===== src/rtl/uart_rx_if.sv =====
// uart_rx_if: receive-side link between the RX pin/consumer and uart_rx.
//   RX          serial line (idle high), driven from the pin side
//   clr_rdy     consumer acknowledge, clears rdy
//   rx_data     last received byte
//   rdy         sticky byte-valid flag
//   framing_err bad stop bit on the last frame (only with UART_RX_FRAME_ERR_EN)
// master: pin/consumer side. slave: the receiver.
interface uart_rx_if;
    logic       RX;
    logic       clr_rdy;
    logic [7:0] rx_data;
    logic       rdy;
`ifdef UART_RX_FRAME_ERR_EN
    logic       framing_err;
`endif

    modport master (
        output RX,
        output clr_rdy,
        input  rx_data,
        input  rdy
`ifdef UART_RX_FRAME_ERR_EN
        ,
        input  framing_err
`endif
    );

    modport slave (
        input  RX,
        input  clr_rdy,
        output rx_data,
        output rdy
`ifdef UART_RX_FRAME_ERR_EN
        ,
        output framing_err
`endif
    );
endinterface


===== src/rtl/uart_rx.sv =====
// uart_rx: 8N1 serial receiver, LSB first, idle-high line.
// Parameters:
//   BAUD_CYCLES  clocks per bit period (even, >= 16); 2604 = 19200 baud @ 50 MHz
// Ports:
//   clk   single clock
//   rst   asynchronous active-high reset
//   bus   uart_rx_if.slave: RX, clr_rdy in; rx_data, rdy (, framing_err) out
// Optional feature macro: UART_RX_FRAME_ERR_EN adds framing_err, registered
// from the inverted stop bit on frame completion.
module uart_rx #(
    parameter int BAUD_CYCLES = 2604
) (
    input  logic     clk,
    input  logic     rst,
    uart_rx_if.slave bus
);

    localparam int            CW   = $clog2(BAUD_CYCLES + 1);
    localparam logic [CW-1:0] FULL = CW'(BAUD_CYCLES);
    localparam logic [CW-1:0] HALF = CW'(BAUD_CYCLES / 2);
    localparam logic [CW-1:0] ONE  = CW'(1);

    typedef enum logic [1:0] {IDLE, START, RECEIVE} state_t;

    state_t        state, state_nx;
    logic          rx_m, rx_s, rx_prev;
    logic [CW-1:0] baud_cnt, baud_cnt_nx;
    logic [3:0]    bit_cnt, bit_cnt_nx;
    logic [8:0]    shreg, shreg_nx;
    logic [7:0]    rx_data_r;
    logic          rdy_r;
    logic          fall, start_edge, done;

    // Oldest bit falls off the bottom on each shift and is never needed.
    logic unused_shreg_lsb;
    assign unused_shreg_lsb = shreg[0];

    // Two-flop synchronizer plus one history flop for edge detection; all
    // reset to the idle level so reset release never looks like a start edge.
    always_ff @(posedge clk or posedge rst) begin
        if (rst) begin
            rx_m    <= 1'b1;
            rx_s    <= 1'b1;
            rx_prev <= 1'b1;
        end else begin
            rx_m    <= bus.RX;
            rx_s    <= rx_m;
            rx_prev <= rx_s;
        end
    end

    assign fall = rx_prev & ~rx_s;

    always_ff @(posedge clk or posedge rst) begin
        if (rst) begin
            state    <= IDLE;
            baud_cnt <= '0;
            bit_cnt  <= '0;
            shreg    <= '0;
        end else begin
            state    <= state_nx;
            baud_cnt <= baud_cnt_nx;
            bit_cnt  <= bit_cnt_nx;
            shreg    <= shreg_nx;
        end
    end

    // Counters act on the clock where baud_cnt steps from 1 to 0, so a load
    // of N spans exactly N clocks before the sample.
    always_comb begin
        state_nx    = state;
        baud_cnt_nx = baud_cnt;
        bit_cnt_nx  = bit_cnt;
        shreg_nx    = shreg;
        start_edge  = 1'b0;
        done        = 1'b0;
        case (state)
            IDLE: begin
                if (fall) begin
                    state_nx    = START;
                    baud_cnt_nx = HALF;
                    bit_cnt_nx  = '0;
                    start_edge  = 1'b1;
                end
            end
            START: begin
                if (baud_cnt == ONE) begin
                    // Mid start bit: a high line means the edge was a glitch.
                    if (rx_s) begin
                        state_nx    = IDLE;
                        baud_cnt_nx = '0;
                    end else begin
                        state_nx    = RECEIVE;
                        baud_cnt_nx = FULL;
                    end
                end else begin
                    baud_cnt_nx = baud_cnt - ONE;
                end
            end
            RECEIVE: begin
                if (baud_cnt == ONE) begin
                    shreg_nx    = {rx_s, shreg[8:1]};
                    bit_cnt_nx  = bit_cnt + 4'd1;
                    baud_cnt_nx = FULL;
                    // Ninth sample is the stop bit, taken mid-bit so IDLE is
                    // back in time for a back-to-back start edge.
                    if (bit_cnt == 4'd8) begin
                        done     = 1'b1;
                        state_nx = IDLE;
                    end
                end else begin
                    baud_cnt_nx = baud_cnt - ONE;
                end
            end
            default: state_nx = IDLE;
        endcase
    end

    // Completion beats a simultaneous clear.
    always_ff @(posedge clk or posedge rst) begin
        if (rst) begin
            rx_data_r <= 8'h00;
            rdy_r     <= 1'b0;
        end else begin
            if (done)
                rx_data_r <= shreg_nx[7:0];
            if (done)
                rdy_r <= 1'b1;
            else if (start_edge || bus.clr_rdy)
                rdy_r <= 1'b0;
        end
    end

    assign bus.rx_data = rx_data_r;
    assign bus.rdy     = rdy_r;

`ifdef UART_RX_FRAME_ERR_EN
    logic ferr_r;

    always_ff @(posedge clk or posedge rst) begin
        if (rst)
            ferr_r <= 1'b0;
        else if (done)
            ferr_r <= ~shreg_nx[8];
        else if (start_edge || bus.clr_rdy)
            ferr_r <= 1'b0;
    end

    assign bus.framing_err = ferr_r;
`endif

endmodule


===== src/flat_wrapper.sv =====
// flat-port wrapper written by rule: the top's interface ports become plain ports
module uart_rx_flat 
#(
    parameter int BAUD_CYCLES = 2604
)
  (clk, rst, bus_RX, bus_clr_rdy, bus_rx_data, bus_rdy);
  uart_rx_if bus_i ();
  input  logic clk;
  input  logic rst;
  input wire logic [$bits(bus_i.RX)-1:0] bus_RX;
  input wire logic [$bits(bus_i.clr_rdy)-1:0] bus_clr_rdy;
  output wire logic [$bits(bus_i.rx_data)-1:0] bus_rx_data;
  output wire logic [$bits(bus_i.rdy)-1:0] bus_rdy;
  assign bus_i.RX = bus_RX;
  assign bus_i.clr_rdy = bus_clr_rdy;
  assign bus_rx_data = bus_i.rx_data;
  assign bus_rdy = bus_i.rdy;
  uart_rx #(.BAUD_CYCLES(BAUD_CYCLES)) u_core (.clk(clk), .rst(rst), .bus(bus_i));
endmodule

===== config.mk =====
export PLATFORM = asap7
export DESIGN_NAME = uart_rx_flat
export DESIGN_NICKNAME = d
export VERILOG_FILES = /design/src/rtl/uart_rx_if.sv /design/src/rtl/uart_rx.sv /design/src/flat_wrapper.sv
export SDC_FILE = /design/constraint.sdc
export NUM_CORES = 1
export LEC_CHECK = 0
export CAP_MARGIN = 25
export CORE_MARGIN = 1.5
export CORE_UTILIZATION = 55
export CORNER = BC
export CTS_BUF_LIST = BUFx4_ASAP7_75t_R
export CTS_CLUSTER_SIZE = 8
export DETAILED_ROUTE_END_ITERATION = 10
export DONT_BUFFER_PORTS = 1
export GPL_ROUTABILITY_DRIVEN = 0
export PLACE_DENSITY = 0.76
export SYNTH_ARGS = -nofsm -noshare
export SYNTH_HDL_FRONTEND = slang
export SYNTH_SLANG_ARGS = --single-unit

===== constraint.sdc =====
# times in ps, capacitances in fF
create_clock -name clk -period 186 [get_ports clk]
set_input_delay 37.2 -clock clk [delete_from_list [all_inputs] [get_ports clk]]
set_output_delay 37.2 -clock clk [all_outputs]
set_load 2 [all_outputs]

## Yosys cells after proc, flatten, opt, wreduce, memory -nomap -nowiden

Index checks and enable logic that the tools add are counted.

| word-level totals | value |
|---|---|
| bits in registers | 39 |
| bits of input ports | 4 |
| output and inout port bits | 9 |
| logic and storage cells | 54 |

| operators by class | value |
|---|---|
| $add $sub $neg | 2 |
| eq/ne operators | 8 |
| multiplexer cells | 23 |
| bitwise gates (word level) | 2 |
| reductions and logical operators | 9 |

Operator list:

| kind | count |
|---|---|
| $mux W12 | 4 |
| $pmux W12 S3 | 1 |
| $mux W8 | 2 |
| $eq A12 B1 Y1 const B | 1 |
| $sub A12 B1 Y12 const B | 1 |
| $mux W2 | 5 |
| $mux W4 | 2 |
| $ne A2 B1 Y1 const B | 4 |
| $pmux W4 S2 | 1 |
| $mux W1 | 7 |
| $pmux W2 S3 | 1 |
| $add A4 B1 Y4 const B | 1 |
| $eq A4 B4 Y1 const B | 1 |
| $reduce_and A2 Y1 | 2 |
| $reduce_and A4 Y1 | 1 |
| $reduce_bool A2 Y1 | 2 |
| $reduce_and A3 Y1 | 1 |
| $reduce_bool A3 Y1 | 1 |
| $eq A2 B1 Y1 const B | 1 |
| $eq A2 B2 Y1 const B | 1 |
| $logic_not A2 Y1 | 1 |
| $and A1 B1 Y1 | 1 |
| $logic_or A1 B1 Y1 | 1 |
| $not A1 Y1 | 1 |

## Longest topological paths before layout

Gate-level depths: netlist (run 1).

| logic depth | value |
|---|---|
| depth in word-level cells | 7 |
| mapped depth | 8 |

## Worst setup path before layout (run 1)

No wires, ideal clock.

| path | value |
|---|---|
| path type | register to register |
| start point | register u_core.baud_cnt[4] |
| end point | register u_core.rx_data_r[0] (netlist: u_core.bus.rx_data[0]) |
| library setup time | 14.7 ps |
| arrival time | 192.8 ps |
| path slack | -21.5 ps |
| stages on the path, launching flop included | 7 |
| buffers on the path | 2 |
| cells stage by stage | DFFASRHQNx1 -> AND4x1 -> AND5x2 -> AND3x1 -> BUFx6f -> BUFx12f -> OA21x2 |

| on the way | value |
|---|---|
| cells in the longest elaborated chain, start to end | 3 |
| elaborated cells between the ends (all ways) | 5 |

Ends and longest elaborated chain:

| element | line | source |
|---|---|---|
| start: declaration | uart_rx.sv:27 | `logic [CW-1:0] baud_cnt, baud_cnt_nx;` |
| start signal: assignment | uart_rx.sv:62 | `baud_cnt <= baud_cnt_nx;` |
| $eq A12 B1 Y1 (*) | uart_rx.sv:101 | `if (baud_cnt == ONE) begin` |
| $mux W8 or $mux W1 (tied branches) | uart_rx.sv:101 |  |
| $mux W8 or $mux W1 (tied branches) | uart_rx.sv:77 | `case (state)` |
| end signal: assignment | uart_rx.sv:126 | `rx_data_r <= shreg_nx[7:0];` |
| end: declaration | uart_rx.sv:30 | `logic [7:0] rx_data_r;` |

Every way passes the cells marked *; elsewhere a longest branch is shown, timed or not.
A chain may end at the register's enable or synchronous reset.

## Worst setup path in the final report (run 1)

| path | value |
|---|---|
| start point | register u_core.baud_cnt[3] |
| end point | register u_core.baud_cnt[9] |

| on the way | value |
|---|---|
| cells in the longest elaborated chain, start to end | 3 |
| elaborated cells between the ends (all ways) | 5 |

Ends and longest elaborated chain:

| element | line |
|---|---|
| $sub A12 B1 Y12 or $eq A12 B1 Y1 (tied branches) | n/a |
| $mux W12 (on tied branches) | uart_rx.sv:101, uart_rx.sv:87 |
| $pmux W12 S3 (*) | uart_rx.sv:77 |

Marks and branches as above.

==> results.json, run 1 <==
{
  "first_global_vias": 1698,
  "synth_top_cell_by_area": "DFFASRHQNx1",
  "io_pins": 13,
  "synthCells": 198,
  "synth.avg_cell_area_um2": 0.147,
  "end_kind": "flip-flop",
  "vias_per_cell": 6.28,
  "antenna_left": 0,
  "n_antenna_cell": 0,
  "synth_top_area_share_pct": 49.6,
  "timing.fmax_mhz": 5370,
  "post-route-period-util_pct": 100,
  "stdcell_area_um2": 34.9,
  "drive_above_1_share_pct": 27.9,
  "drv_slew": 0,
  "p_per_area_nw_per_um2": 28000,
  "cts_tree": "done",
  "port_buffers": 0,
  "outcome": "finished, violations left",
  "wire_per_inst_um": 1.53,
  "place_area_um2": 33.2,
  "drc": 0,
  "synthToLayoutAreaGrowth_pct": 20.1,
  "leakagePower_nw": 18.5,
  "ys_seq_elements": 38,
  "die-area_um2": 105,
  "synth_cell_type_count": 25,
  "grt_pass1_wl_um": 772,
  "yosys_warnings": 1,
  "min_period_ps": 186,
  "fin_ws_ps": -0.193,
  "cts_root_buf": "BUFx4",
  "worstPathCellList": "AND4x1 > AND5x2 > BUFx6f > OAI21x1 > AO21x1 > AO221x1",
  "tightest_slew_ps": 94.4,
  "critical_path_arrival_ps": 226,
  "fin_util_pct": 68.6,
  "required_ps": 226,
  "rsz0062_at_grt": "yes",
  "hpwlAfterDp_um": 348,
  "cp_max_fo": 6,
  "dr.pass1.iters": 2,
  "crit_buf_inv": 1,
  "drtIter0Drc": 30,
  "grt_max_degree": 19,
  "synthTopCellsByArea": "DFFASRHQNx1, NAND2x1, AND3x1",
  "row_count": 26,
  "mostFrequentLayoutCells": "DFFASRHQNx1, TIEHIx1, INVx1, BUFx3, NAND2x1",
  "slowest_delay_ps": 48,
  "synth_seq_area_share_pct": 49.6,
  "cts_buffers": 5,
  "insertion_delay_ps": 42,
  "relSlewSlack_pct": 70.5,
  "overflow": 0,
  "setup_violations": 1,
  "skew_ps": 2.83,
  "violations": "setup timing",
  "num-nets-final": 265,
  "hold_viol": 0,
  "hold_path_class": "in2async",
  "cp_slowest_cell": "DFFASRHQNx1",
  "critPathLaunchType": "flip-flop",
  "gr-usage-all-layers_pct": 5.54,
  "routed_wl_um": 479,
  "dieWidth_um": 10.3,
  "initial_core_util_pct": 57.1,
  "critPathKind": "reg2reg",
  "irDropWorstVdd_uv": 5490,
  "cts.sinks": 38,
  "timing.hold.ws_ps": 0.980,
  "path_delay_family": "simple AND/OR/NAND/NOR gates",
  "clkTransAtPathRegs_ps": 18,
  "cts_max_path_buffers": 2,
  "dr_total_vias": 1973,
  "cap_violations": 0,
  "die-height_um": 10.3,
  "syn-cell-area_um2": 29.0,
  "cts-htree-levels": 2,
  "reg2reg_depth": 6,
  "core_area_um2": 50.8,
  "worstSetupPathDepth": 6
}
==> metal layers <==
metal	wire [µm]	part of all wire [%]	global-route usage, %
M6	0	0	0
M3	240	50	11.0
M4	45	9.4	2.01
M2	183	38	12.4
M7	0	0	0
M5	10	2.1	1.54
==> power breakdown <==
part           leakage [nW]  switching (W)  internal, W  total (W)
Clock                 0.560       0.000112    0.0000746   0.000187
Sequential             4.03      0.0000378     0.000284   0.000322
Combinational          13.9       0.000227     0.000240   0.000467
Total                  18.5       0.000377     0.000599   0.000976
==> final timing paths <==
check / from / to / slack (ps)
worst max-delay path: u_core.baud_cnt[3] / u_core.baud_cnt[9] / -0.2
min in group clk: bus_clr_rdy / u_core.bus.rdy / 2
worst min-delay path: rst / u_core.baud_cnt[8] / 1
max in group asynchronous: rst / u_core.bus.rx_data[6] / 127
worst max register to register: u_core.baud_cnt[3] / u_core.baud_cnt[9] / -0.2
worst min register to register: u_core.rx_m / u_core.rx_s / 32
==> Yosys cell counts, drive strengths merged <==
master     number
AND2            8
AND3           19
AND4            9
AND5            3
AO21            7
AO221           4
AO32            1
AOI21          12
AOI211          1
BUF            12
DFFASRHQN      38
INV            28
NAND2          20
NOR2            2
OA21           16
OA211           1
OAI21           5
OR2             1
OR3             7
TIEHI           1
XNOR2           3
==> repair_timing <==
item,4_1_cts,5_1_grt
hold buffers,2,0
cloned,0,1
endpoints found under the setup margin,6,16
resized for setup,1,7
pin swaps,3,8
setup buffers,2,2
hold endpoints to repair,1,0
==> stage by stage <==
step	setup TNS (ps)	cells	setup WS [ps]	power [W]
6_report	-0.193	314	-0.193	0.000976
5_1_grt	-9.19	314	-3.14	0.00101
4_1_cts	-3.35	311	-3.35	0.000958
3_5_place_dp	-7.98	299	-2.72	0.000764
3_3_place_gp	-2.89	299	-1.23	0.000761
2_1_floorplan	-137	235	-15.0	0.000689
==> cell families (layout without fill, tap and decap cells) <==
group / count (synthesis) / count (layout) / synth area share, %
DFF: 38 / 38 / 49.6
other: 1 / 38 / 0.151
AOI/OAI and AO/OA: 47 / 47 / 18.0
buffers and inverters: 40 / 67 / 8.44
and+or+nand+nor: 69 / 69 / 22.1
xor gates and xnor gates: 3 / 3 / 1.66
==> sequential cells by signal, summed over array words and instances, names as in the netlist <==
| name | flops |
|---|---|
| u_core.baud_cnt | 12 |
| u_core.bit_cnt | 4 |
| u_core.bus.rdy | 1 |
| u_core.bus.rx_data | 8 |
| u_core.rx_m | 1 |
| u_core.rx_prev | 1 |
| u_core.rx_s | 1 |
| u_core.shreg | 8 |
| u_core.state | 2 |
==> cell type report <==
class	count	area [µm²]
tie	38	1.66
fill	253	15.9
timing repair buffer	31	2.89
multi-input combinational	119	12.4
clock inverter	3	0.248
inverter	28	1.22
tap	52	1.52
sequential	38	14.4
clock buffer	5	0.510
No activity file was read; power rests on OpenSTA's default activity.
==> inputs of run 2 (changes only) <==
--- a/config.mk
+++ b/config.mk
@@ -5,6 +5,7 @@
 export SDC_FILE = /design/constraint.sdc
 export NUM_CORES = 1
 export LEC_CHECK = 0
+export ABC_AREA = 1
 export CAP_MARGIN = 25
 export CORE_MARGIN = 1.5
 export CORE_UTILIZATION = 55
==> run 2 against run 1 <==
  * The run now ends clean
  * Total power grew 16%
  * Non-clock buffer count grew 1
  * Clock power shrank 5%
  * Sequential share of layout area shrank 2.0 points
  * Setup slack gained 2.1 ps
  * Register-to-register slack gained 2 ps
  * Largest cell class unchanged
==> results.json, run 2 <==
{
  "top_register": "u_core.baud_cnt",
  "overflow": 0,
  "largest_reg_flops": 12,
  "slowest_delay_ps": 56,
  "rsz0062_at_grt": "yes",
  "dr.pass1.iters": 2,
  "vias_per_cell": 5.73,
  "row_count": 26,
  "synthTopCellsByArea": "DFFASRHQNx1, NOR2x1, AO21x1",
  "grt_pass1_wl_um": 765,
  "wire_per_inst_um": 1.34,
  "irDropWorstVdd_uv": 9030,
  "antenna_left": 0,
  "port_buffers": 0,
  "insertion_delay_ps": 41,
  "fin_ws_ps": 1.88,
  "crit_buf_inv": 2,
  "worstPathCellList": "INVx4 > NAND2x2 > NOR2x2 > NAND3x2 > NOR2x2 > NAND2x2 > BUFx6f > NOR2x1 > AO21x2",
  "n_antenna_cell": 0,
  "cap_violations": 0,
  "dp_cells": 317,
  "critPathLaunchType": "flip-flop",
  "nFillCells": 272,
  "synthToLayoutAreaGrowth_pct": 22.6,
  "mostFrequentLayoutCells": "DFFASRHQNx1, TIEHIx1, INVx1, NOR2x1, BUFx3",
  "skew_ps": 2.37,
  "drc": 0,
  "yosysMostFrequentCell": "DFFASRHQNx1",
  "dr_total_vias": 1920,
  "synth_top_cell_by_area": "DFFASRHQNx1",
  "outcome": "complete, no violations",
  "post-route-period-util_pct": 99.0,
  "die-height_um": 10.4,
  "drive_above_1_share_pct": 28.6,
  "gr-usage-all-layers_pct": 5.33,
  "die-area_um2": 107,
  "synth_seq_area_share_pct": 48.3,
  "cts-htree-levels": 2,
  "timing.fmax_mhz": 5430,
  "dieWidth_um": 10.4,
  "cp_max_fo": 8,
  "drtIter0Drc": 25,
  "hold_viol": 0,
  "ys_seq_elements": 38,
  "required_ps": 224,
  "core_area_um2": 51.6,
  "synth-async-reset-ratio_pct": 100,
  "ys_top_cells_by_count": "DFFASRHQNx1, INVx1, NOR2x1, AO21x1, NAND2x1",
  "critPathKind": "reg2reg",
  "min_period_ps": 184,
  "drv_slew": 0,
  "routed_wl_um": 449,
  "initial_core_util_pct": 57.9,
  "tns_ps": 0,
  "p_per_area_nw_per_um2": 31000,
  "fin_total_pwr_w": 0.00113,
  "synth_top_area_share_pct": 48.3,
  "finalNonFillerCells": 335,
  "critical_path_arrival_ps": 222,
  "grt_max_degree": 18,
  "cts_max_path_buffers": 2,
  "relSlewSlack_pct": 65.0,
  "synth.avg_cell_area_um2": 0.143,
  "clkTransAtPathRegs_ps": 18,
  "cts_tree": "done",
  "end_kind": "flip-flop",
  "path_delay_family": "simple AND/OR/NAND/NOR gates",
  "tightest_slew_ps": 112,
  "cts.sinks": 38,
  "hold_path_class": "in2reg",
  "setup_violations": 0,
  "hpwlAfterDp_um": 345,
  "cts_root_buf": "BUFx4",
  "cp_slowest_cell": "DFFASRHQNx1",
  "fin_util_pct": 71.0,
  "cts_buffers": 5,
  "io_pins": 13,
  "synth_cell_type_count": 27,
  "place_ws_ps": -3.67,
  "leakagePower_nw": 18.9,
  "synthCells": 209,
  "num-nets-final": 286,
  "yosys_warnings": 1,
  "syn-cell-area_um2": 29.8,
  "ys.flop_type": "DFFASRHQNx1",
  "first_global_vias": 1760
}
## run 2: changes by cell type in the layout (fill, tap and decap cells not counted), moves of 4 or more
cell / delta
NOR2x1: +24
AND4x1: -8
NOR2x2: +6
INVx1: +6
AND3x1: -15
OAI21x1: +6
NAND2x2: +6
XOR2x2: +4
OR3x1: -6
OA21x2: -9
AO221x1: -4
AOI21x1: -4
AO21x1: +14
## run 2: cells by family (layout without fill, tap and decap cells)
family | count (synthesis) | count (layout) | synth area share (%)
and+or+nand+nor | 72 | 72 | 23.8
AOI/OAI and AO/OA | 53 | 53 | 18.5
buffers and inverters | 40 | 77 | 6.60
DFF | 38 | 38 | 48.3
xor gates and xnor gates | 5 | 5 | 2.69
other | 1 | 38 | 0.147
## run 2: worst paths after layout
| check | slack (ps) | cells past startpoint | to | from |
|---|---|---|---|---|
| setup / recovery | 2 | 9 | u_core.bus.rx_data[4] | u_core.baud_cnt[0] |
| hold / removal | 5 | 2 | u_core.rx_m | bus_RX |
| setup reg to reg | 2 | 9 | u_core.bus.rx_data[4] | u_core.baud_cnt[0] |
| hold reg to reg | 32 | 1 | u_core.rx_s | u_core.rx_m |
| max in group asynchronous | 123 | 2 | u_core.shreg[8] | rst |
| min in group asynchronous | 7 | 1 | u_core.baud_cnt[1] | rst |
## run 2: repair_timing
action / 4_1_cts / 5_1_grt
hold buffers: 2 / 1
pin swaps: 1 / 1
setup buffers: 3 / 4
setup endpoints to repair: 9 / 18
resized for setup: 0 / 4
endpoints found under the hold margin: 1 / 1
## run 2: stage by stage
step,area [µm²],hold WS (ps)
6_report,36.6,4.65
5_1_grt,36.6,3.13
4_1_cts,36.0,0.557
3_5_place_dp,34.7,27.3
3_3_place_gp,34.7,27.3
2_1_floorplan,31.5,27.2
## run 2: worst reg2reg max path, stage delays in order, from the launching register on
cell	delay [ps]
DFFASRHQNx1	56
INVx4	10
NAND2x2	10
NOR2x2	11
NAND3x2	17
NOR2x2	17
NAND2x2	16
BUFx6f	18
NOR2x1	8
AO21x2	19
## run 2: power breakdown
group	internal, W	switching (W)
Clock	0.0000719	0.000106
Sequential	0.000302	0.0000588
Combinational	0.000270	0.000326
Total	0.000644	0.000491
## run 2: cell type report
cell class                 count  area, µm²  share of cell area (%)
clock buffer                   5      0.510                    1.39
inverter                      37       1.69                    4.62
tap                           52       1.52                    4.14
clock inverter                 3      0.204                   0.558
timing repair buffer          32       3.05                    8.33
multi-input combinational    130       13.6                    37.1
tie                           38       1.66                    4.54
sequential                    38       14.4                    39.4
## run 2: layer usage
| metal | routed length [µm] | vias to the layer above | part of all wire (%) | global-route usage [%] |
|---|---|---|---|---|
| M1 | - | 759 | - | - |
| M2 | 177 | 1056 | 39 | 12.8 |
| M3 | 221 | 94 | 49 | 10.1 |
| M4 | 40 | 11 | 8.9 | 1.66 |
| M5 | 8 | 0 | 1.8 | 1.45 |
| M6 | 0 | 0 | 0 | 0 |
| M7 | 0 | - | 0 | 0 |
==> inputs of run 3 (changes only) <==
==> constraint.sdc (replaced) <==
# times in ps, capacitances in fF
create_clock -name clk -period 186 [get_ports clk]
set_input_delay 9.3 -clock clk [delete_from_list [all_inputs] [get_ports clk]]
set_output_delay 9.3 -clock clk [all_outputs]
set_load 2 [all_outputs]
==> run 3 against run 2 <==
  * The flow now finishes with violations (setup timing)
  * Critical path depth is the same
  * Utilization grew 2.1 points
  * Setup slack lost 3.6 ps
  * Highest routed layer unchanged
==> results.json, run 3 (synthesized netlist as in run 2, its figures left out) <==
{
  "outcome": "finished, violations left",
  "violations": "setup timing",
  "worstPathCellList": "INVx4 > NAND2x2 > NOR2x2 > NAND3x2 > NOR2x2 > BUFx4f > INVx2 > BUFx6f > OAI21x1",
  "clkTransAtPathRegs_ps": 19,
  "hpwlAfterDp_um": 352,
  "crit_top_cell": "NOR2x2",
  "n_antenna_cell": 0,
  "min_period_ps": 188,
  "die-height_um": 10.4,
  "die-area_um2": 107,
  "cts_buffers": 5,
  "port_buffers": 0,
  "overflow": 0,
  "row_count": 26,
  "grtUsagem2_pct": 13.0,
  "hold_viol": 0,
  "p_per_area_nw_per_um2": 31700,
  "drc": 0,
  "netSwitchingPower_w": 0.000512,
  "p_comb_share_pct": 54.3,
  "cts-htree-levels": 2,
  "routed_wl_um": 476,
  "p_int_w": 0.000683,
  "antenna_left": 0,
  "fin_ws_ps": -1.75,
  "core_area_um2": 51.6,
  "dieWidth_um": 10.4,
  "cp_max_fo": 5,
  "grt-busiest-layer": "M2",
  "vias_per_cell": 5.68,
  "timing.fmax_mhz": 5330,
  "first_global_vias": 1790,
  "grt_max_degree": 16,
  "crit_buf_inv": 4,
  "leakagePower_nw": 19.3,
  "slowest_delay_ps": 55,
  "post-route-period-util_pct": 101,
  "cts.sinks": 38,
  "grt_use_m4_pct": 1.89,
  "drive_above_1_share_pct": 31.8,
  "cp_slowest_cell": "DFFASRHQNx1",
  "irDropWorstVdd_uv": 7920,
  "end_kind": "flip-flop",
  "drv_slew": 0,
  "insertion_delay_ps": 42,
  "setup_violations": 10,
  "rsz0062_at_grt": "yes",
  "critPathKind": "reg2reg",
  "initial_core_util_pct": 57.9,
  "skew_ps": 2.51,
  "synthToLayoutAreaGrowth_pct": 26.2,
  "place_ws_ps": -2.48,
  "largest_reg_flops": 12,
  "dp_cells": 318,
  "dr_total_vias": 1975,
  "pwr-share-clk_pct": 15.7,
  "critPathLaunchType": "flip-flop",
  "cts_tree": "done",
  "top_register": "u_core.baud_cnt",
  "critical_path_arrival_ps": 216,
  "grt_pass1_wl_um": 785,
  "cts_max_path_buffers": 2,
  "drtIter0Drc": 27,
  "cts_root_buf": "BUFx4",
  "finalNonFillerCells": 348,
  "path_delay_family": "buffers and inverters",
  "required_ps": 214,
  "cap_violations": 0,
  "mostFrequentLayoutCells": "DFFASRHQNx1, TIEHIx1, INVx1, BUFx3, NOR2x1",
  "tightest_slew_ps": 41.2,
  "dr.pass1.iters": 4,
  "io_pins": 13,
  "grt_use_m3_pct": 10.9,
  "relSlewSlack_pct": 87.1,
  "wire_per_inst_um": 1.37,
  "gr-usage-all-layers_pct": 5.56,
  "num-nets-final": 299,
  "pwr-share-seq_pct": 30.0,
  "swShare_pct": 42.8,
  "hold_path_class": "in2async"
}
run 3: layout make-up:
cell class	count	area, µm²
Tie cell	38	1.66
Fill cell	267	13.9
Clock buffer	5	0.510
Timing Repair Buffer	44	3.82
Sequential cell	38	14.4
Clock inverter	3	0.248
Multi-Input combinational cell	131	13.8
Inverter	37	1.68
Tap cell	52	1.52
run 3: repair_timing:
| item | 4_1_cts | 5_1_grt |
|---|---|---|
| pin swaps | 1 | 7 |
| cloned | 1 | 0 |
| endpoints found under the setup margin | 9 | 16 |
| gates resized for setup | 0 | 7 |
| endpoints found under the hold margin | 13 | 0 |
| hold buffers | 12 | 0 |
| setup buffers | 1 | 8 |
run 3: metal layers:
metal	vias to the layer above	wire length [µm]	share of wire [%]
M3	84	242	51
M5	0	8	1.7
M6	0	0	0
M7	-	0	0
M4	10	44	9.2
M1	786	-	-
M2	1095	180	38
run 3: worst reg2reg max path, stage by stage, from the launching register on:
cell and delay [ps]:
DFFASRHQNx1 55, INVx4 11, NAND2x2 8, NOR2x2 10, NAND3x2 13, NOR2x2 21, BUFx4f 21, INVx2 9
BUFx6f 15, OAI21x1 9
run 3: final timing paths:
kind / start / end / slack (ps) / depth (start not counted)
worst max-delay path: u_core.baud_cnt[0] / u_core.shreg[7] / -2 / 9
worst min-delay path: rst / u_core.baud_cnt[7] / 9 / 5
worst max register to register: u_core.baud_cnt[0] / u_core.shreg[7] / -2 / 9
worst min register to register: u_core.rx_m / u_core.rx_s / 32 / 1
max in group asynchronous: rst / u_core.rx_s / 142 / 5
min in group clk: bus_clr_rdy / u_core.bus.rdy / 11 / 5
run 3: power by group through the flow:
stage	registers [W]	logic (W)	clock network, W
4_1_cts	0.000360	0.000598	0.000189
2_1_floorplan	0.000382	0.000447	0
3_3_place_gp	0.000365	0.000583	0
6_report	0.000359	0.000648	0.000187
3_5_place_dp	0.000367	0.000584	0
5_1_grt	0.000362	0.000677	0.000199
run 3: metrics by stage:
stage / hold WS [ps] / cell area (µm²) / setup TNS (ps) / util (%) / power, W
5_1_grt: 9.49 / 37.7 / -90.5 / 73.0 / 0.00124
2_1_floorplan: -0.672 / 31.5 / -97.0 / - / 0.000829
4_1_cts: 8.32 / 36.6 / -5.80 / 70.9 / 0.00115
6_report: 9.23 / 37.7 / -11.9 / 73.0 / 0.00119
3_3_place_gp: -0.602 / 34.8 / -1.65 / 67.4 / 0.000949
3_5_place_dp: -0.604 / 34.8 / -4.64 / 67.4 / 0.000951
